Note: the PDK is modified. The flow below ran on IHP SG13G2 with a modified .lib file, in which the cells' delays, pin capacitances and power were randomly rescaled. The results are therefore not those of the original IHP SG13G2. The other PDK files (.lef, .gds, wire RC) are unchanged.

File: config.mk
export PLATFORM = ihp-sg13g2
export DESIGN_NAME = traffic_timing_sequencer
export DESIGN_NICKNAME = d
export VERILOG_FILES = /design/src/rtl/traffic_timing_sequencer.sv
export SDC_FILE = /design/constraint.sdc
export NUM_CORES = 1
export LEC_CHECK = 0
export BUFFER_PORTS_ARGS = -buffer_cell sg13g2_buf_4
export CAP_MARGIN = 20
export CORE_AREA = 25 25 88 91
export DETAILED_ROUTE_END_ITERATION = 16
export DIE_AREA = 0 0 113 116
export GPL_TIMING_DRIVEN = 0
export LIB_FILES = /design/modified/sg13g2_stdcell_typ_1p20V_25C.lib
export PLACE_DENSITY = 0.59
export SLEW_MARGIN = 20
export SYNTH_ARGS = -nofsm -noshare
export SYNTH_HDL_FRONTEND = slang
export SYNTH_SLANG_ARGS = --single-unit
File: constraint.sdc
create_clock -name clk -period 2.7 [get_ports clk]
set_input_delay 0.405 -clock clk [delete_from_list [all_inputs] [get_ports clk]]
set_output_delay 0.405 -clock clk [all_outputs]
set_load 0.01 [all_outputs]
File: src/rtl/traffic_timing_sequencer.sv
// traffic_timing_sequencer: tick-paced signal phase sequencer with pedestrian walk and forced all-red.
module traffic_timing_sequencer #(
    parameter int unsigned DWELL_GREEN  = 4,
    parameter int unsigned DWELL_YELLOW = 3,
    parameter int unsigned DWELL_WALK   = 8
) (
    input  logic       clk,
    input  logic       rst,
    input  logic       tick,
    input  logic       ped_req,
    input  logic       force_red,
    output logic [3:0] timing_state,
    output logic       ped_wait,
    output logic       ped_ack
);
    localparam logic [3:0] ST_NS_GREEN  = 4'd0;
    localparam logic [3:0] ST_NS_YELLOW = 4'd4;
    localparam logic [3:0] ST_EW_YELLOW = 4'd9;
    localparam logic [3:0] ST_WALK      = 4'd10;
    localparam logic [3:0] ST_ALL_RED   = 4'd15;
    logic [3:0] state_next;
    logic [7:0] count;
    logic [7:0] count_next;
    logic [7:0] dwell;
    logic       advance;
    logic       walk_entry;
    logic       ped_wait_next;
    logic       ped_ack_next;
    always_ff @(posedge clk) begin
        if (rst) begin
            assert (DWELL_GREEN >= 1 && DWELL_GREEN <= 255 &&
                    DWELL_YELLOW >= 1 && DWELL_YELLOW <= 255 &&
                    DWELL_WALK >= 1 && DWELL_WALK <= 255)
            else $error("traffic_timing_sequencer: dwell parameters must be 1..255");
            timing_state <= ST_NS_GREEN;
            count        <= 8'd0;
            ped_wait     <= 1'b0;
            ped_ack      <= 1'b0;
        end else begin
            timing_state <= state_next;
            count        <= count_next;
            ped_wait     <= ped_wait_next;
            ped_ack      <= ped_ack_next;
        end
    end
    always_comb begin
        dwell = (timing_state == ST_WALK) ? 8'(DWELL_WALK) :
                (timing_state == ST_NS_YELLOW || timing_state == ST_EW_YELLOW) ? 8'(DWELL_YELLOW) :
                8'(DWELL_GREEN);
        advance    = tick && (count == dwell - 8'd1);
        state_next = timing_state;
        count_next = count;
        // Override wins over everything; leaving all-red always restarts at NS green.
        if (force_red) begin
            state_next = ST_ALL_RED;
            count_next = 8'd0;
        end else if (timing_state == ST_ALL_RED) begin
            state_next = ST_NS_GREEN;
            count_next = 8'd0;
        end else if (advance) begin
            count_next = 8'd0;
            state_next = (timing_state == ST_EW_YELLOW) ? (ped_wait ? ST_WALK : ST_NS_GREEN) :
                         (timing_state == ST_WALK) ? ST_NS_GREEN :
                         timing_state + 4'd1;
        end else if (tick) begin
            count_next = count + 8'd1;
        end
    end
    always_comb begin
        walk_entry    = (state_next == ST_WALK) && (timing_state != ST_WALK);
        ped_wait_next = !walk_entry && (ped_wait || ped_req);
        ped_ack_next  = walk_entry;
    end
endmodule

File: ihp-sg13g2_excerpts/config.mk
# Some lines of ihp-sg13g2/config.mk
# A value set with ?= is a default, which the design's own settings replace.
export DONT_USE_CELLS += \
sg13g2_lgcp_1 \
sg13g2_sighold \
sg13g2_slgcp_1 \
sg13g2_dfrbp_2
export CORE_MARGIN ?= 17.5
export PLACE_DENSITY ?= 0.65
export MIN_ROUTING_LAYER    ?= Metal2
export MAX_ROUTING_LAYER    ?= Metal5
File: ihp-sg13g2_excerpts/tech.lef
# Some lines of ihp-sg13g2/lef/sg13g2_tech.lef
LAYER Metal1
  TYPE ROUTING ;
  DIRECTION HORIZONTAL ;
  PITCH 0.42 ;
  WIDTH 0.16 ;
END Metal1
LAYER Metal2
  TYPE ROUTING ;
  DIRECTION VERTICAL ;
  PITCH 0.48 ;
  WIDTH 0.20 ;
END Metal2
LAYER Metal3
  TYPE ROUTING ;
  DIRECTION HORIZONTAL ;
  PITCH 0.42 ;
  WIDTH 0.20 ;
END Metal3
LAYER Metal4
  TYPE ROUTING ;
  DIRECTION VERTICAL ;
  PITCH 0.48 ;
  WIDTH 0.20 ;
END Metal4
LAYER Metal5
  TYPE ROUTING ;
  DIRECTION HORIZONTAL ;
  PITCH 0.42 ;
  WIDTH 0.20 ;
END Metal5
# Some lines of ihp-sg13g2/lef/sg13g2_stdcell.lef
SITE CoreSite
  CLASS CORE ;
  SIZE 0.48 BY 3.78 ;
END CoreSite
File: ihp-sg13g2_excerpts/setRC.tcl
# Some lines of ihp-sg13g2/setRC.tcl
# Resistance in kohm and capacitance in pF, per um of wire. Final timing uses extracted values instead.
set_layer_rc -layer Metal2 -resistance 2.53519E-03 -capacitance 1.69121E-04
set_layer_rc -layer Metal3 -resistance 1.54329E-03 -capacitance 1.82832E-04
set_layer_rc -layer Metal4 -resistance 6.31424E-04 -capacitance 1.66454E-04
set_layer_rc -layer Metal5 -resistance 6.84051E-04 -capacitance 8.57431E-05
set_wire_rc -signal -resistance 2.07259E-03 -capacitance 1.73072E-04
set_wire_rc -clock -resistance 2.48603E-03 -capacitance 1.44812E-04
File: ihp-sg13g2_excerpts/modified/cells.lib
/* Modified .lib (not the original IHP SG13G2 values) */
/* Excerpt of the modified library that the flow read. Cells: for some kinds of gate, the type with
   the most instances after synthesis (run 1). It also covers part of the worst setup path after
   synthesis (run 1). Some of that path's arcs have their delay table, with only the index points
   near the path's slews and loads. The other tables are samples, cut to their first index points.
   Everything else is left out. */
/* /design/modified/sg13g2_stdcell_typ_1p20V_25C.lib (modified) */
library (sg13g2_stdcell_typ_1p20V_25C) {
  delay_model : table_lookup;
  capacitive_load_unit (1,pf);
  leakage_power_unit : "1pW";
  time_unit : "1ns";
  voltage_unit : "1V";
  nom_voltage : 1.2;
  power_lut_template (POWER_7x7ds1) {
    variable_1 : input_transition_time;
    variable_2 : total_output_net_capacitance;
  }
  lu_table_template (TIMING_DELAY_7x7ds1) {
    variable_1 : input_net_transition;
    variable_2 : total_output_net_capacitance;
  }
  power_lut_template (passive_POWER_7x1ds1) {
    variable_1 : input_transition_time;
  }
  cell (sg13g2_a21oi_1) {
    area : 9.072;
    cell_leakage_power : 91.5816;
    pin (Y) {
      direction : "output";
      function : "!((A1*A2)+B1)";
      max_capacitance : 0.3;
      timing () {
        related_pin : "A1";
        timing_sense : negative_unate;
        timing_type : combinational;
        cell_rise (TIMING_DELAY_7x7ds1) {
          index_1 ("0.0186, 0.0966, 0.174");
          index_2 ("0.001, 0.0234");
          values ( \
            "0.0394046, 0.150111", \
            "0.0610242, 0.177376", \
            "0.0728587, 0.2003" \
          );
        }
      }
    }
    pin (A1) {
      direction : "input";
      capacitance : 0.00259197;
    }
    pin (A2) {
      direction : "input";
      capacitance : 0.00262256;
    }
    pin (B1) {
      direction : "input";
      capacitance : 0.00247533;
    }
  }
  cell (sg13g2_and2_1) {
    area : 9.072;
    cell_leakage_power : 240.818;
    pin (X) {
      direction : "output";
      function : "(A*B)";
      max_capacitance : 0.3;
    }
    pin (A) {
      direction : "input";
      capacitance : 0.00254256;
    }
    pin (B) {
      direction : "input";
      capacitance : 0.00253612;
    }
  }
  cell (sg13g2_and3_1) {
    area : 12.7008;
    pin (X) {
      direction : "output";
      function : "(A*B*C)";
      max_capacitance : 0.3;
      timing () {
        related_pin : "A";
        timing_sense : positive_unate;
        timing_type : combinational;
        cell_fall (TIMING_DELAY_7x7ds1) {
          index_1 ("0.0186, 0.0966");
          index_2 ("0.001, 0.0234");
          values ( \
            "0.0947198, 0.184255", \
            "0.149223, 0.241069" \
          );
        }
      }
      timing () {
        related_pin : "C";
        timing_sense : positive_unate;
        timing_type : combinational;
        cell_rise (TIMING_DELAY_7x7ds1) {
          index_1 ("0.0186, 0.0966, 0.174");
          index_2 ("0.001, 0.0234");
          values ( \
            "0.161657, 0.279969", \
            "0.20724, 0.326577", \
            "0.239863, 0.361489" \
          );
        }
      }
    }
    pin (A) {
      direction : "input";
      capacitance : 0.00253572;
    }
    pin (B) {
      direction : "input";
      capacitance : 0.00251441;
    }
    pin (C) {
      direction : "input";
      capacitance : 0.00252248;
    }
  }
  cell (sg13g2_and3_2) {
    area : 12.7008;
    pin (X) {
      direction : "output";
      function : "(A*B*C)";
      max_capacitance : 0.6;
      timing () {
        related_pin : "B";
        timing_sense : positive_unate;
        timing_type : combinational;
        cell_fall (TIMING_DELAY_7x7ds1) {
          index_1 ("0.0966, 0.174");
          index_2 ("0.001, 0.0468");
          values ( \
            "0.185802, 0.290945", \
            "0.230757, 0.339155" \
          );
        }
      }
    }
    pin (A) {
      direction : "input";
      capacitance : 0.00255446;
    }
    pin (B) {
      direction : "input";
      capacitance : 0.00252396;
    }
    pin (C) {
      direction : "input";
      capacitance : 0.00252784;
    }
  }
  cell (sg13g2_buf_8) {
    area : 23.5872;
    cell_leakage_power : 727.325;
    pin (X) {
      direction : "output";
      function : "A";
      max_capacitance : 2.4;
      timing () {
        related_pin : "A";
        timing_sense : positive_unate;
        timing_type : combinational;
        cell_rise (TIMING_DELAY_7x7ds1) {
          index_1 ("0.0186, 0.0966, 0.174");
          index_2 ("0.001, 0.1872, 0.312");
          values ( \
            "0.0720728, 0.166037, 0.222626", \
            "0.120845, 0.216327, 0.272723", \
            "0.152576, 0.25059, 0.306865" \
          );
        }
      }
    }
    pin (A) {
      direction : "input";
      capacitance : 0.0093367;
    }
  }
  cell (sg13g2_dfrbpq_1) {
    area : 48.9888;
    cell_leakage_power : 857.667;
    pin (Q) {
      direction : "output";
      function : "IQ";
      max_capacitance : 0.3;
      timing () {
        related_pin : "CLK";
        timing_sense : non_unate;
        timing_type : rising_edge;
        cell_rise (TIMING_DELAY_7x7ds1) {
          index_1 ("0.0186, 0.0966");
          index_2 ("0.0234, 0.039");
          values ( \
            "0.276945, 0.33109", \
            "0.324627, 0.378918" \
          );
        }
      }
    }
    pin (CLK) {
      direction : "input";
      capacitance : 0.00304665;
      internal_power () {
        rise_power (passive_POWER_7x1ds1) {
          index_1 ("0.0186, 0.0966, 0.174");
          values ( \
            "0.010384, 0.0100209, 0.0100457" \
          );
        }
      }
    }
    pin (D) {
      direction : "input";
      capacitance : 0.00156158;
    }
    pin (RESET_B) {
      direction : "input";
      capacitance : 0.00559533;
    }
    ff (IQ,IQN) {
      clear : "RESET_B'";
      clocked_on : "CLK";
      next_state : "D";
    }
  }
  cell (sg13g2_inv_1) {
    area : 5.4432;
    cell_leakage_power : 88.8345;
    pin (Y) {
      direction : "output";
      function : "!(A)";
      max_capacitance : 0.3;
      timing () {
        related_pin : "A";
        timing_sense : negative_unate;
        timing_type : combinational;
        cell_rise (TIMING_DELAY_7x7ds1) {
          index_1 ("0.0186, 0.0966");
          index_2 ("0.001, 0.0234, 0.039");
          values ( \
            "0.0304358, 0.125647, 0.189643", \
            "0.0589534, 0.188521, 0.255066" \
          );
        }
      }
    }
    pin (A) {
      direction : "input";
      capacitance : 0.00326889;
    }
  }
  cell (sg13g2_nand3_1) {
    area : 9.072;
    cell_leakage_power : 116.828;
    pin (Y) {
      direction : "output";
      function : "!(A*B*C)";
      max_capacitance : 0.3;
    }
    pin (A) {
      direction : "input";
      capacitance : 0.00308135;
    }
    pin (B) {
      direction : "input";
      capacitance : 0.00322015;
    }
    pin (C) {
      direction : "input";
      capacitance : 0.00318771;
    }
  }
  cell (sg13g2_nand4_1) {
    area : 10.8864;
    pin (Y) {
      direction : "output";
      function : "!(A*B*C*D)";
      max_capacitance : 0.3;
      timing () {
        related_pin : "D";
        timing_sense : negative_unate;
        timing_type : combinational;
        cell_fall (TIMING_DELAY_7x7ds1) {
          index_1 ("0.0966, 0.174");
          index_2 ("0.001, 0.0234");
          values ( \
            "0.104442, 0.278386", \
            "0.12144, 0.300899" \
          );
        }
      }
    }
    pin (A) {
      direction : "input";
      capacitance : 0.003072;
    }
    pin (B) {
      direction : "input";
      capacitance : 0.00322106;
    }
    pin (C) {
      direction : "input";
      capacitance : 0.0032411;
    }
    pin (D) {
      direction : "input";
      capacitance : 0.00320929;
    }
  }
  cell (sg13g2_nor2_1) {
    area : 7.2576;
    cell_leakage_power : 119.41;
    pin (Y) {
      direction : "output";
      function : "!(A+B)";
      max_capacitance : 0.3;
      internal_power () {
        related_pin : "B";
        rise_power (POWER_7x7ds1) {
          index_1 ("0.0186, 0.0966");
          index_2 ("0.001, 0.0234, 0.039");
          values ( \
            "0.00255497, 0.00303285, 0.00303571", \
            "0.00245955, 0.00274313, 0.00278376" \
          );
        }
      }
    }
    pin (A) {
      direction : "input";
      capacitance : 0.00276702;
    }
    pin (B) {
      direction : "input";
      capacitance : 0.00265634;
    }
  }
  cell (sg13g2_nor3_2) {
    area : 16.3296;
    pin (Y) {
      direction : "output";
      function : "!(A+B+C)";
      max_capacitance : 0.6;
      timing () {
        related_pin : "C";
        timing_sense : negative_unate;
        timing_type : combinational;
        cell_rise (TIMING_DELAY_7x7ds1) {
          index_1 ("0.0186, 0.0966, 0.174");
          index_2 ("0.001, 0.0468");
          values ( \
            "0.065743, 0.360007", \
            "0.0987289, 0.401631", \
            "0.118983, 0.445096" \
          );
        }
      }
    }
    pin (A) {
      direction : "input";
      capacitance : 0.00524132;
    }
    pin (B) {
      direction : "input";
      capacitance : 0.00523414;
    }
    pin (C) {
      direction : "input";
      capacitance : 0.00507038;
    }
  }
  cell (sg13g2_o21ai_1) {
    area : 9.072;
    cell_leakage_power : 219.087;
    pin (Y) {
      direction : "output";
      function : "!((A1+A2)*B1)";
      max_capacitance : 0.3;
      timing () {
        related_pin : "A1";
        timing_sense : negative_unate;
        timing_type : combinational;
        cell_rise (TIMING_DELAY_7x7ds1) {
          index_1 ("0.0186, 0.0966, 0.174");
          index_2 ("0.001, 0.0234, 0.039");
          values ( \
            "0.0862255, 0.288479, 0.426969", \
            "0.122999, 0.330281, 0.469137", \
            "0.14691, 0.366057, 0.505421" \
          );
        }
      }
    }
    pin (A1) {
      direction : "input";
      capacitance : 0.00293325;
    }
    pin (A2) {
      direction : "input";
      capacitance : 0.00290632;
    }
    pin (B1) {
      direction : "input";
      capacitance : 0.00279238;
    }
  }
  cell (sg13g2_or3_1) {
    area : 12.7008;
    cell_leakage_power : 108.511;
    pin (X) {
      direction : "output";
      function : "(A+B+C)";
      max_capacitance : 0.3;
      timing () {
        related_pin : "A";
        timing_sense : positive_unate;
        timing_type : combinational;
        cell_rise (TIMING_DELAY_7x7ds1) {
          index_1 ("0.0186, 0.0966");
          index_2 ("0.001, 0.0234, 0.039");
          values ( \
            "0.071012, 0.145417, 0.193498", \
            "0.115986, 0.190825, 0.238862" \
          );
        }
      }
    }
    pin (A) {
      direction : "input";
      capacitance : 0.00215321;
    }
    pin (B) {
      direction : "input";
      capacitance : 0.00209793;
    }
    pin (C) {
      direction : "input";
      capacitance : 0.00199456;
    }
  }
  cell (sg13g2_tiehi) {
    area : 7.2576;
    cell_leakage_power : 51.6788;
    pin (L_HI) {
      direction : "output";
      function : "1";
    }
  }
  cell (sg13g2_xnor2_1) {
    area : 14.5152;
    cell_leakage_power : 214.244;
    pin (Y) {
      direction : "output";
      function : "!(A^B)";
      max_capacitance : 0.3;
      timing () {
        related_pin : "A";
        timing_sense : non_unate;
        timing_type : combinational;
        cell_rise (TIMING_DELAY_7x7ds1) {
          index_1 ("0.0186, 0.0966, 0.174");
          index_2 ("0.001, 0.0234");
          values ( \
            "0.0462367, 0.158453", \
            "0.0696471, 0.185796", \
            "0.0841901, 0.209412" \
          );
        }
      }
      internal_power () {
        related_pin : "B";
        rise_power (POWER_7x7ds1) {
          index_1 ("0.0186, 0.0966, 0.174");
          index_2 ("0.001, 0.0234, 0.039");
          values ( \
            "0.00946605, 0.0094267, 0.00921194", \
            "0.00906479, 0.00925239, 0.0092068", \
            "0.00907143, 0.00926898, 0.00920354" \
          );
        }
      }
    }
    pin (A) {
      direction : "input";
      capacitance : 0.00528448;
    }
    pin (B) {
      direction : "input";
      capacitance : 0.00478301;
    }
  }
}
# results with the modified .lib
**Yosys cells after proc, flatten, opt, wreduce, memory -nomap -nowiden**

Index checks and enable logic that the tools add are counted.

- Bits in registers: 14
- Logic and storage cells: 29

- Add/subtract/negate cells: 3
- Equality and inequality tests: 7
- Multiplexer cells: 8
- Reductions and logical operators: 7

Operators with widths:

| kind | number |
|---|---|
| 4-bit 2-to-1 mux | 7 |
| 4-bit equality test, second input constant | 4 |
| 8-bit by 1-bit adder with 8-bit output, second input constant | 1 |
| 8-bit equality test | 1 |
| 4-bit by 1-bit subtractor with 5-bit output, second input constant | 1 |
| 4-bit by 1-bit adder with 4-bit output, second input constant | 1 |
| 4-bit by 3-bit equality test with 1-bit output, second input constant | 1 |
| 4-bit inequality test, second input constant | 1 |
| 4-bit OR reduction | 1 |
| 1-bit logical AND | 3 |
| 3-bit 2-to-1 mux | 1 |
| 1-bit logical OR | 2 |
| 1-bit zero test | 1 |

**Depth between registers and ports, before layout**

Gate-level depths: netlist (run 1).

- Depth after elaboration: 14
- Depth in mapped cells: 8
- Mapped depth without buffers: 6

**Worst setup path after synthesis (run 1)**

Ideal clock, no wire load.

- Path kind: register -> register
- Start: register timing_state[3]
- End: register ped_ack
- Library setup time: 0.155 ns
- Arrival time: 1.452 ns
- Required time: 2.545 ns
- Slack: 1.093 ns
- Cell stages (with the launch flop): 7
- Clock period less this slack: 1.607 ns
- Cell sequence: dfrbpq_1 > nor2b_2 > nand4_1 > and3_2 > and3_1 > nor3_2 > and3_1

- Longest elaborated chain between the ends: 12

RTL lines:

| element | line | RTL |
|---|---|---|
| start: declaration | 12 | `output logic [3:0] timing_state,` |
| start signal: assignment | 40 | `timing_state <= state_next;` |
| 4-bit by 3-bit equality test with 1-bit output / 4-bit equality test (equally long branches) | 48, 62 |  |
| 1-bit logical OR | 48 | `(timing_state == ST_NS_YELLOW \|\| timing_state == ST_EW_YELLOW) ? 8'(DWELL_YELLOW) :` |
| 3-bit 2-to-1 mux | 48 |  |
| 4-bit 2-to-1 mux | 47 | `dwell = (timing_state == ST_WALK) ? 8'(DWELL_WALK) :` |
| 4-bit by 1-bit subtractor with 5-bit output | 50 | `advance = tick && (count == dwell - 8'd1);` |
| 8-bit equality test | 50 |  |
| 1-bit logical AND | 50 |  |
| 4-bit 2-to-1 mux | 60 | `end else if (advance) begin` |
| 4-bit 2-to-1 mux | 57 | `end else if (timing_state == ST_ALL_RED) begin` |
| 4-bit 2-to-1 mux | 54 | `if (force_red) begin` |
| 4-bit equality test | 70 | `walk_entry = (state_next == ST_WALK) && (timing_state != ST_WALK);` |
| 1-bit logical AND * | 70 |  |
| end signal: assignment | 43 | `ped_ack <= ped_ack_next;` |
| end: declaration | 14 | `output logic ped_ack` |

Every way passes the cells marked *; elsewhere a longest branch is shown, timed or not.
A chain may end at the register's enable or synchronous reset.

**Worst setup path in the final report (run 1)**

Ends and elaborated chain as after synthesis.

**The excerpt's cells in the synthesized netlist (run 1)**

Cells by type:

| cell | number | area (um2) |
|---|---|---|
| nor2_1 | 17 | 123.4 |
| dfrbpq_1 | 14 | 685.8 |
| nand3_1 | 9 | 81.6 |
| o21ai_1 | 7 | 63.5 |
| xnor2_1 | 6 | 87.1 |
| inv_1 | 5 | 27.2 |
| a21oi_1 | 4 | 36.3 |
| nand4_1 | 3 | 32.7 |
| and2_1 | 3 | 27.2 |
| and3_1 | 2 | 25.4 |
| buf_8 | 1 | 23.6 |
| nor3_2 | 1 | 16.3 |
| and3_2 | 1 | 12.7 |
| or3_1 | 1 | 12.7 |
| tiehi | 1 | 7.3 |
| types not in the excerpt (11) | 27 | 286.6 |
| total | 102 | 1,549.5 |

**Cell delays on the worst setup path before layout (run 1)**

Ideal clock, no wire load.

- Path kind: register -> register
- Launch clock arrival: 0.0000 ns

Arcs:

| cell | arc | transitions | input transition (ns) | output load (pF) | cell delay (ns) |
|---|---|---|---|---|---|
| dfrbpq_1 | CLK to Q | rise to rise | 0.0000 | 0.0381 | 0.3165 |
| nor2b_2 | B_N to Y | rise to rise | 0.2024 | 0.0154 | 0.2719 |
| nand4_1 | D to Y | rise to fall | 0.1275 | 0.0056 | 0.1474 |
| and3_2 | B to X | fall to fall | 0.1023 | 0.0167 | 0.2253 |
| and3_1 | A to X | fall to fall | 0.0678 | 0.0049 | 0.1450 |
| nor3_2 | C to Y | fall to rise | 0.0456 | 0.0080 | 0.1223 |
| and3_1 | C to X | rise to rise | 0.1282 | 0.0016 | 0.2235 |

- Arrival time: 1.4521 ns
- Required time: 2.5454 ns
- Slack: 1.0934 ns

# results with the modified .lib
==> run metrics, run 1 <==
outcome=completed; worst slew pin tran=0.267 ns; Comb power frac=0.130; simple-gate portion of the synthesized area=0.322; setup bufs post-CTS=0; number of warnings issued by yosys=1; placed instance count=129; synthesized area per cell=15.2 um^2; final setup fails=0; clock power share=0.182; Non-Filler Instances=132; gr ovfl total=0; global placement routability congestion=0.495; final net count=139; CTS tree=done; Seq/Total Area, Yosys=0.443; crit start category=register; crit end category=register; most used cell, CP=and3_1; Area Growth Syn to Fin=19.1%; vias in the first global route=708; Metal4 WL post-DR=76 um; Die X=113 um; CP required=2.79 ns; WL Metal2=1420 um; Top Layer Used=Metal4; drt total wl=2530 um; inserted tap cell count=0; Critical Path, Cell by Cell=buf_1, nor2b_2, nand4_1, and3_2, and3_1, nor3_2, and3_1; share of cells above drive strength 1=0.144; Via Count=740; cells after synthesis=102; max-fanout violation count=0; Design Power=391 uW; Slew Limit Fails=0; global-route wire length before repair=4200 um; Setup TNS=0 ns; post-synthesis compound-gate area fraction=0.0995; DRC violations left=0; critical setup path kind=reg -> reg; CTS buffer count=3; Pwr Density=212 mW/mm^2; Storage cell area=686 um^2; Reg power frac=0.688; clk root buf=buf_2; fin crit share=0.736; worst min path class=in -> reg; commonest non-fill, non-tap cell in the layout=nor2_1; clk_skew=0.00166 ns; CTS max path bufs=2; most frequent cells in the layout=nor2_1 (17), dfrbpq_1 (14), tiehi (14); post-synth cell types=26; synthesized flop and latch total=14; Max Freq=0.503 GHz; switching portion of total power=0.183; Metal3 WL post-DR=1040 um; XOR/XNOR Fraction of Synth Area=0.0843; ANT nets after route=0; core area=0.00401 mm^2; footprint of the multi-input gates=784 um^2; largest family of logic cells by synthesized area=simple AND/OR/NAND/NOR gates; post-cts resize count=0; CP Max Fanout=8; wire per inst=19.2 um; Initial Utilization=0.386; row count=17; Initial DRC Count=47; cell internal pwr=319 uW; P_leak=0.136 uW; Antenna Cells=0; Worst EP arrival=2.08 ns; Sw Pwr=71.7 uW; placed cell area=0.00182 mm^2; design area=0.00185 mm^2; Slew Limit Headroom=0.894; max-cap violations=0; Hold Fails Final Rpt=0; Critical path buffers and inverters=1; Post-Syn Area=0.00155 mm^2; Clk pin slew, worst setup/hold paths=0.10 ns; chip height=116 um; unrepaired setup endpoints after global routing=false; Crit path max-delay family=simple AND/OR/NAND/NOR gates; Worst-Skew Late Latency=0.23 ns; htree depth=1; pin count of the biggest net entering global routing=9; fillcell total=249; Pre-antenna DRT Iters=4; Sink Count=14; DP Wirelength=2050 um; Vias/cell=5.61; die footprint=0.0131 mm^2; GRT Util Overall=0.0285; # port buffers=10; initial antenna violation count=0; io pins=11; hold_ws=0.326 ns; mux share of post-synthesis cell area=0; CP peak stage delay=0.31 ns; Max VDD drop=1350 uV; Slowest-stage cell, CP=dfrbpq_1; Hold Buf Count CTS=0; min cycle time layout=1.99 ns
-- layout make-up --
class,count,share of cell area
flip-flops and latches,14,0.372
multi-input cells,79,0.425
tie cells,14,0.0551
inverters,5,0.0147
plain buffers,3,0.0246
clock buffers,3,0.0147
repair buffers,14,0.0944
-- cells in the mapped netlist --
| master | n | share of area |
|---|---|---|
| buf_4 | 1 | 0.0094 |
| dfrbpq_1 | 14 | 0.44 |
| tiehi | 1 | 0.0047 |
| nand2b_1 | 2 | 0.012 |
| nor2_1 | 17 | 0.080 |
| and3_1 | 2 | 0.016 |
| buf_8 | 1 | 0.015 |
| buf_1 | 1 | 0.0047 |
| a22oi_1 | 1 | 0.0070 |
| a21oi_1 | 4 | 0.023 |
| nor3_1 | 2 | 0.012 |
| inv_1 | 5 | 0.018 |
| a221oi_1 | 3 | 0.028 |
| nor4_2 | 1 | 0.014 |
| xor2_1 | 3 | 0.028 |
| or3_1 | 1 | 0.0082 |
| xnor2_1 | 6 | 0.056 |
| nand2_1 | 7 | 0.033 |
| and3_2 | 1 | 0.0082 |
| nor2b_2 | 1 | 0.0082 |
| o21ai_1 | 7 | 0.041 |
| and2_1 | 3 | 0.018 |
| nand4_1 | 3 | 0.021 |
| nor3_2 | 1 | 0.011 |
| nand3_1 | 9 | 0.053 |
| nor2b_1 | 5 | 0.029 |
-- state kept, by name (all words and copies together), names as in the netlist --
signal,cells
count,8
timing_state,4
ped_ack,1
ped_wait,1
-- cells by family after synthesis --
| kind of cell | after synthesis |
|---|---|
| and+or+nand+nor | 55 |
| AOI/OAI and AO/OA | 15 |
| DFF | 14 |
| xor gates and xnor gates | 9 |
| buffers and inverters | 8 |
| other | 1 |
-- final timing paths --
| check | cells past startpoint | slack (ns) | startpoint | to |
|---|---|---|---|---|
| setup / recovery | 7 | 0.71 | timing_state[3] | ped_ack |
| hold / removal | 2 | 0.33 | rst | timing_state[2] |
| setup reg to reg | 7 | 0.71 | timing_state[3] | ped_ack |
| hold reg to reg | 2 | 0.43 | count[1] | count[1] |
-- metrics by stage --
stage / worst slack, ns / utilization
finish: 0.712 / 0.460
global route: 0.553 / 0.460
CTS: 0.724 / 0.460
detailed placement: 0.776 / 0.453
global placement: 0.878 / 0.446
floorplan: 1.09 / -
-- per-layer routing --
layer,vias to the layer above,track usage
Metal4,0,0
Metal2,318,0.0749
Metal3,15,0.0423
Metal5,-,0
Metal1,407,-
-- power groups by stage --
| stage | Clock (uW) | Combinational (uW) | Sequential [uW] |
|---|---|---|---|
| 2_1_floorplan | 0 | 27.1 | 278 |
| 3_3_place_gp | 0 | 46.3 | 279 |
| 3_5_place_dp | 0 | 50.6 | 277 |
| 4_1_cts | 76.1 | 50.9 | 269 |
| 5_1_grt | 83.6 | 56.7 | 269 |
| 6_report | 71.1 | 51.1 | 269 |
Note: power is estimated with default switching activity, not from simulation.
==> run 2, diff against run 1 <==
--- a/config.mk
+++ b/config.mk
@@ -5,6 +5,7 @@
 export SDC_FILE = /design/constraint.sdc
 export NUM_CORES = 1
 export LEC_CHECK = 0
+export ABC_AREA = 1
 export BUFFER_PORTS_ARGS = -buffer_cell sg13g2_buf_4
 export CAP_MARGIN = 20
 export CORE_AREA = 25 25 88 91
@@ -12,7 +13,7 @@
 export DIE_AREA = 0 0 113 116
 export GPL_TIMING_DRIVEN = 0
 export LIB_FILES = /design/modified/sg13g2_stdcell_typ_1p20V_25C.lib
-export PLACE_DENSITY = 0.59
+export PLACE_DENSITY = 0.64
 export SLEW_MARGIN = 20
 export SYNTH_ARGS = -nofsm -noshare
 export SYNTH_HDL_FRONTEND = slang
==> constraint.sdc (replaced) <==
create_clock -name clk -period 1.8 [get_ports clk]
set_input_delay 0.27 -clock clk [delete_from_list [all_inputs] [get_ports clk]]
set_output_delay 0.27 -clock clk [all_outputs]
set_load 0.01 [all_outputs]
# results with the modified .lib
==> run metrics, run 2 <==
chip height=116 um (unchanged); post-synth cell types=19 (was 26); global placement routability congestion=0.473 (was 0.495); Hold Fails Final Rpt=0 (unchanged); CTS buffer count=3 (unchanged); Synth Flop Type=dfrbpq_1 (unchanged); Initial Utilization=0.415 (was 0.386); initial antenna violation count=0 (unchanged); crit start category=register (unchanged); Pwr Density=296 mW/mm^2 (was 212 mW/mm^2); Worst-Skew Late Latency=0.23 ns (about the same); htree depth=1 (unchanged); Slowest-stage cell, CP=dfrbpq_1 (unchanged); critical setup path kind=reg -> reg (unchanged); vias in the first global route=769 (was 708); Via Count=752 (was 740); cells after synthesis=127 (was 102); DP Wirelength=2090 um (was 2050 um); global-route wire length before repair=4340 um (was 4200 um); Synth top area share=0.412 (was 0.443); CP peak stage delay=0.35 ns (was 0.31 ns); Initial DRC Count=43 (was 47); gr ovfl total=0 (unchanged); clk root buf=buf_2 (unchanged); Largest register FFs=8 (unchanged); Max Freq=0.699 GHz (was 0.503 GHz); fillcell total=270 (was 249); DRC violations left=0 (unchanged); Post-Syn Area=0.00166 mm^2 (was 0.00155 mm^2); die footprint=0.0131 mm^2 (unchanged); final net count=160 (was 139); Final WS setup=0.370 ns (was 0.712 ns); placed instance count=150 (was 129); outcome=completed (unchanged); fin crit share=0.795 (was 0.736); CP required=1.88 ns (was 2.79 ns); Slew Limit Fails=0 (unchanged); final setup fails=0 (unchanged); worst min path class=in -> reg (unchanged); Seq/Total Area, Yosys=0.412 (was 0.443); CP Max Fanout=4 (was 8); post-cts resize count=0 (unchanged); wire per inst=16.2 um (was 19.2 um); share of cells above drive strength 1=0.301 (was 0.144); Post-synth top cells=inv_1 (17), nand2_1 (17), nand3_1 (17), dfrbpq_1 (14), nor2_2 (10) (was nor2_1 (17), dfrbpq_1 (14), nand3_1 (9), nand2_1 (7), o21ai_1 (7)); drt total wl=2480 um (was 2530 um); Die X=113 um (unchanged); ANT nets after route=0 (unchanged); Core Util, Final=0.481 (was 0.460); min cycle time layout=1.43 ns (was 1.99 ns); GRT Util Overall=0.0288 (was 0.0285); Max VDD drop=2440 uV (was 1350 uV); crit end category=register (unchanged); Slew Limit Headroom=0.899 (was 0.894); synthesized flop and latch total=14 (unchanged); row count=17 (unchanged); biggest regs=count: 8 flops, timing_state: 4 flops (unchanged); Non-Filler Instances=153 (was 132); P_leak=0.130 uW (was 0.136 uW); Place WS=0.405 ns (was 0.776 ns); Hold Buf Count CTS=0 (unchanged); Sink Count=14 (unchanged); unrepaired setup endpoints after global routing=false (unchanged); clk_skew=0.00625 ns (was 0.00166 ns); # port buffers=10 (unchanged); worst slew pin tran=0.254 ns (was 0.267 ns); CTS tree=done (unchanged); number of warnings issued by yosys=1 (unchanged); Storage cell area=686 um^2 (unchanged); Pre-antenna DRT Iters=4 (unchanged); CTS max path bufs=2 (unchanged); footprint of the multi-input gates=791 um^2 (was 784 um^2); core area=0.00401 mm^2 (unchanged); io pins=11 (unchanged); top post-synthesis cells by area=dfrbpq_1 (41%), nand3_1 (9.3%), nand2_1 (7.4%), nor2_2 (6.5%), inv_1 (5.6%) (was dfrbpq_1 (44%), nor2_1 (8.0%), xnor2_1 (5.6%), nand3_1 (5.3%), o21ai_1 (4.1%)); Area Growth Syn to Fin=16.0% (was 19.1%); max-fanout violation count=0 (unchanged); most used cell, CP=nand2_2 (was and3_1); setup bufs post-CTS=0 (unchanged); Antenna Cells=0 (unchanged); Worst EP arrival=1.51 ns (was 2.08 ns); max-cap violations=0 (unchanged); Setup TNS=0 ns (unchanged); Critical Path, Cell by Cell=inv_4, nor2_2, nand2_2, nand2_2, nand2_1, a21oi_2, nand2_2, a21oi_1, nand2_1, a21oi_1, nand3_1, nor2b_2 (was buf_1, nor2b_2, nand4_1, and3_2, and3_1, nor3_2, and3_1); synthesized area per cell=13.1 um^2 (was 15.2 um^2); inserted tap cell count=0 (unchanged); Clk pin slew, worst setup/hold paths=0.10 ns (about the same); largest register by flop count=count (unchanged); pin count of the biggest net entering global routing=9 (unchanged); most frequent cells in the layout=inv_1 (17), nand3_1 (17), nand2_1 (17) (was nor2_1 (17), dfrbpq_1 (14), tiehi (14)); Vias/cell=4.92 (was 5.61); dominant cell type by area after synthesis=dfrbpq_1 (unchanged)
==> run 2: cell count changes in the layout (fill, tap and decap cells not counted), sizes merged, moves of 5 or more <==
cell    delta
o21ai      -6
xnor2      -5
nand2     +18
nand3      +8
nor2b      -5
nand2b     +7
buf        -7
inv       +23
a21oi      +8
==> run 2: worst paths after layout <==
| kind | from | to | slack, ns | cells past startpoint |
|---|---|---|---|---|
| worst max-delay path | timing_state[1] | ped_ack | 0.37 | 12 |
| worst min-delay path | rst | timing_state[1] | 0.19 | 2 |
| worst max register to register | timing_state[1] | ped_ack | 0.37 | 12 |
| worst min register to register | count[7] | count[7] | 0.38 | 2 |
==> run 2: area by class of cell <==
type                    count  area share
multi-input cells          84       0.410
tie cells                  14      0.0526
inverters                  28      0.0930
clock buffers               3      0.0141
flip-flops and latches     14       0.355
repair buffers             10      0.0752
==> run 2: cell families (layout without fill, tap and decap cells) <==
| group | after synthesis | in the layout | share of synthesized area |
|---|---|---|---|
| buf+inv | 28 | 41 | 0.108 |
| simple gates | 69 | 69 | 0.377 |
| other cells | 1 | 14 | 0.00436 |
| xor+xnor | 2 | 2 | 0.0174 |
| compound gates | 13 | 13 | 0.0807 |
| flops | 14 | 14 | 0.412 |
==> run 2: metal layers <==
metal,vias to the layer above,wire length (um),GRT usage
Metal2,300,1560,0.0809
Metal4,0,30,0.000703
Metal5,-,0,0
Metal3,8,892,0.0381
Metal1,444,-,-
==> run 2: report_power, final <==
part / internal (uW) / switching (uW)
Sequential: 397 / 8.24
Combinational: 29.2 / 32.2
Clock: 43.0 / 62.4
Total: 469 / 103
==> run 2: critical path: cells and delay by family (launching register included) <==
family | cells | cell delay (ns)
buf+inv | 1 | 0.09
simple gates | 8 | 0.65
compound gates | 3 | 0.21
flops | 1 | 0.35
==> run 2: through the flow <==
step	power, uW	hold slack, ns	instance area (um^2)
after detailed placement	478	0.350	1900
after floorplan	452	0.325	1760
final	572	0.191	1930
after global placement	477	0.342	1900
after global routing	603	0.155	1930
after CTS	580	0.178	1930
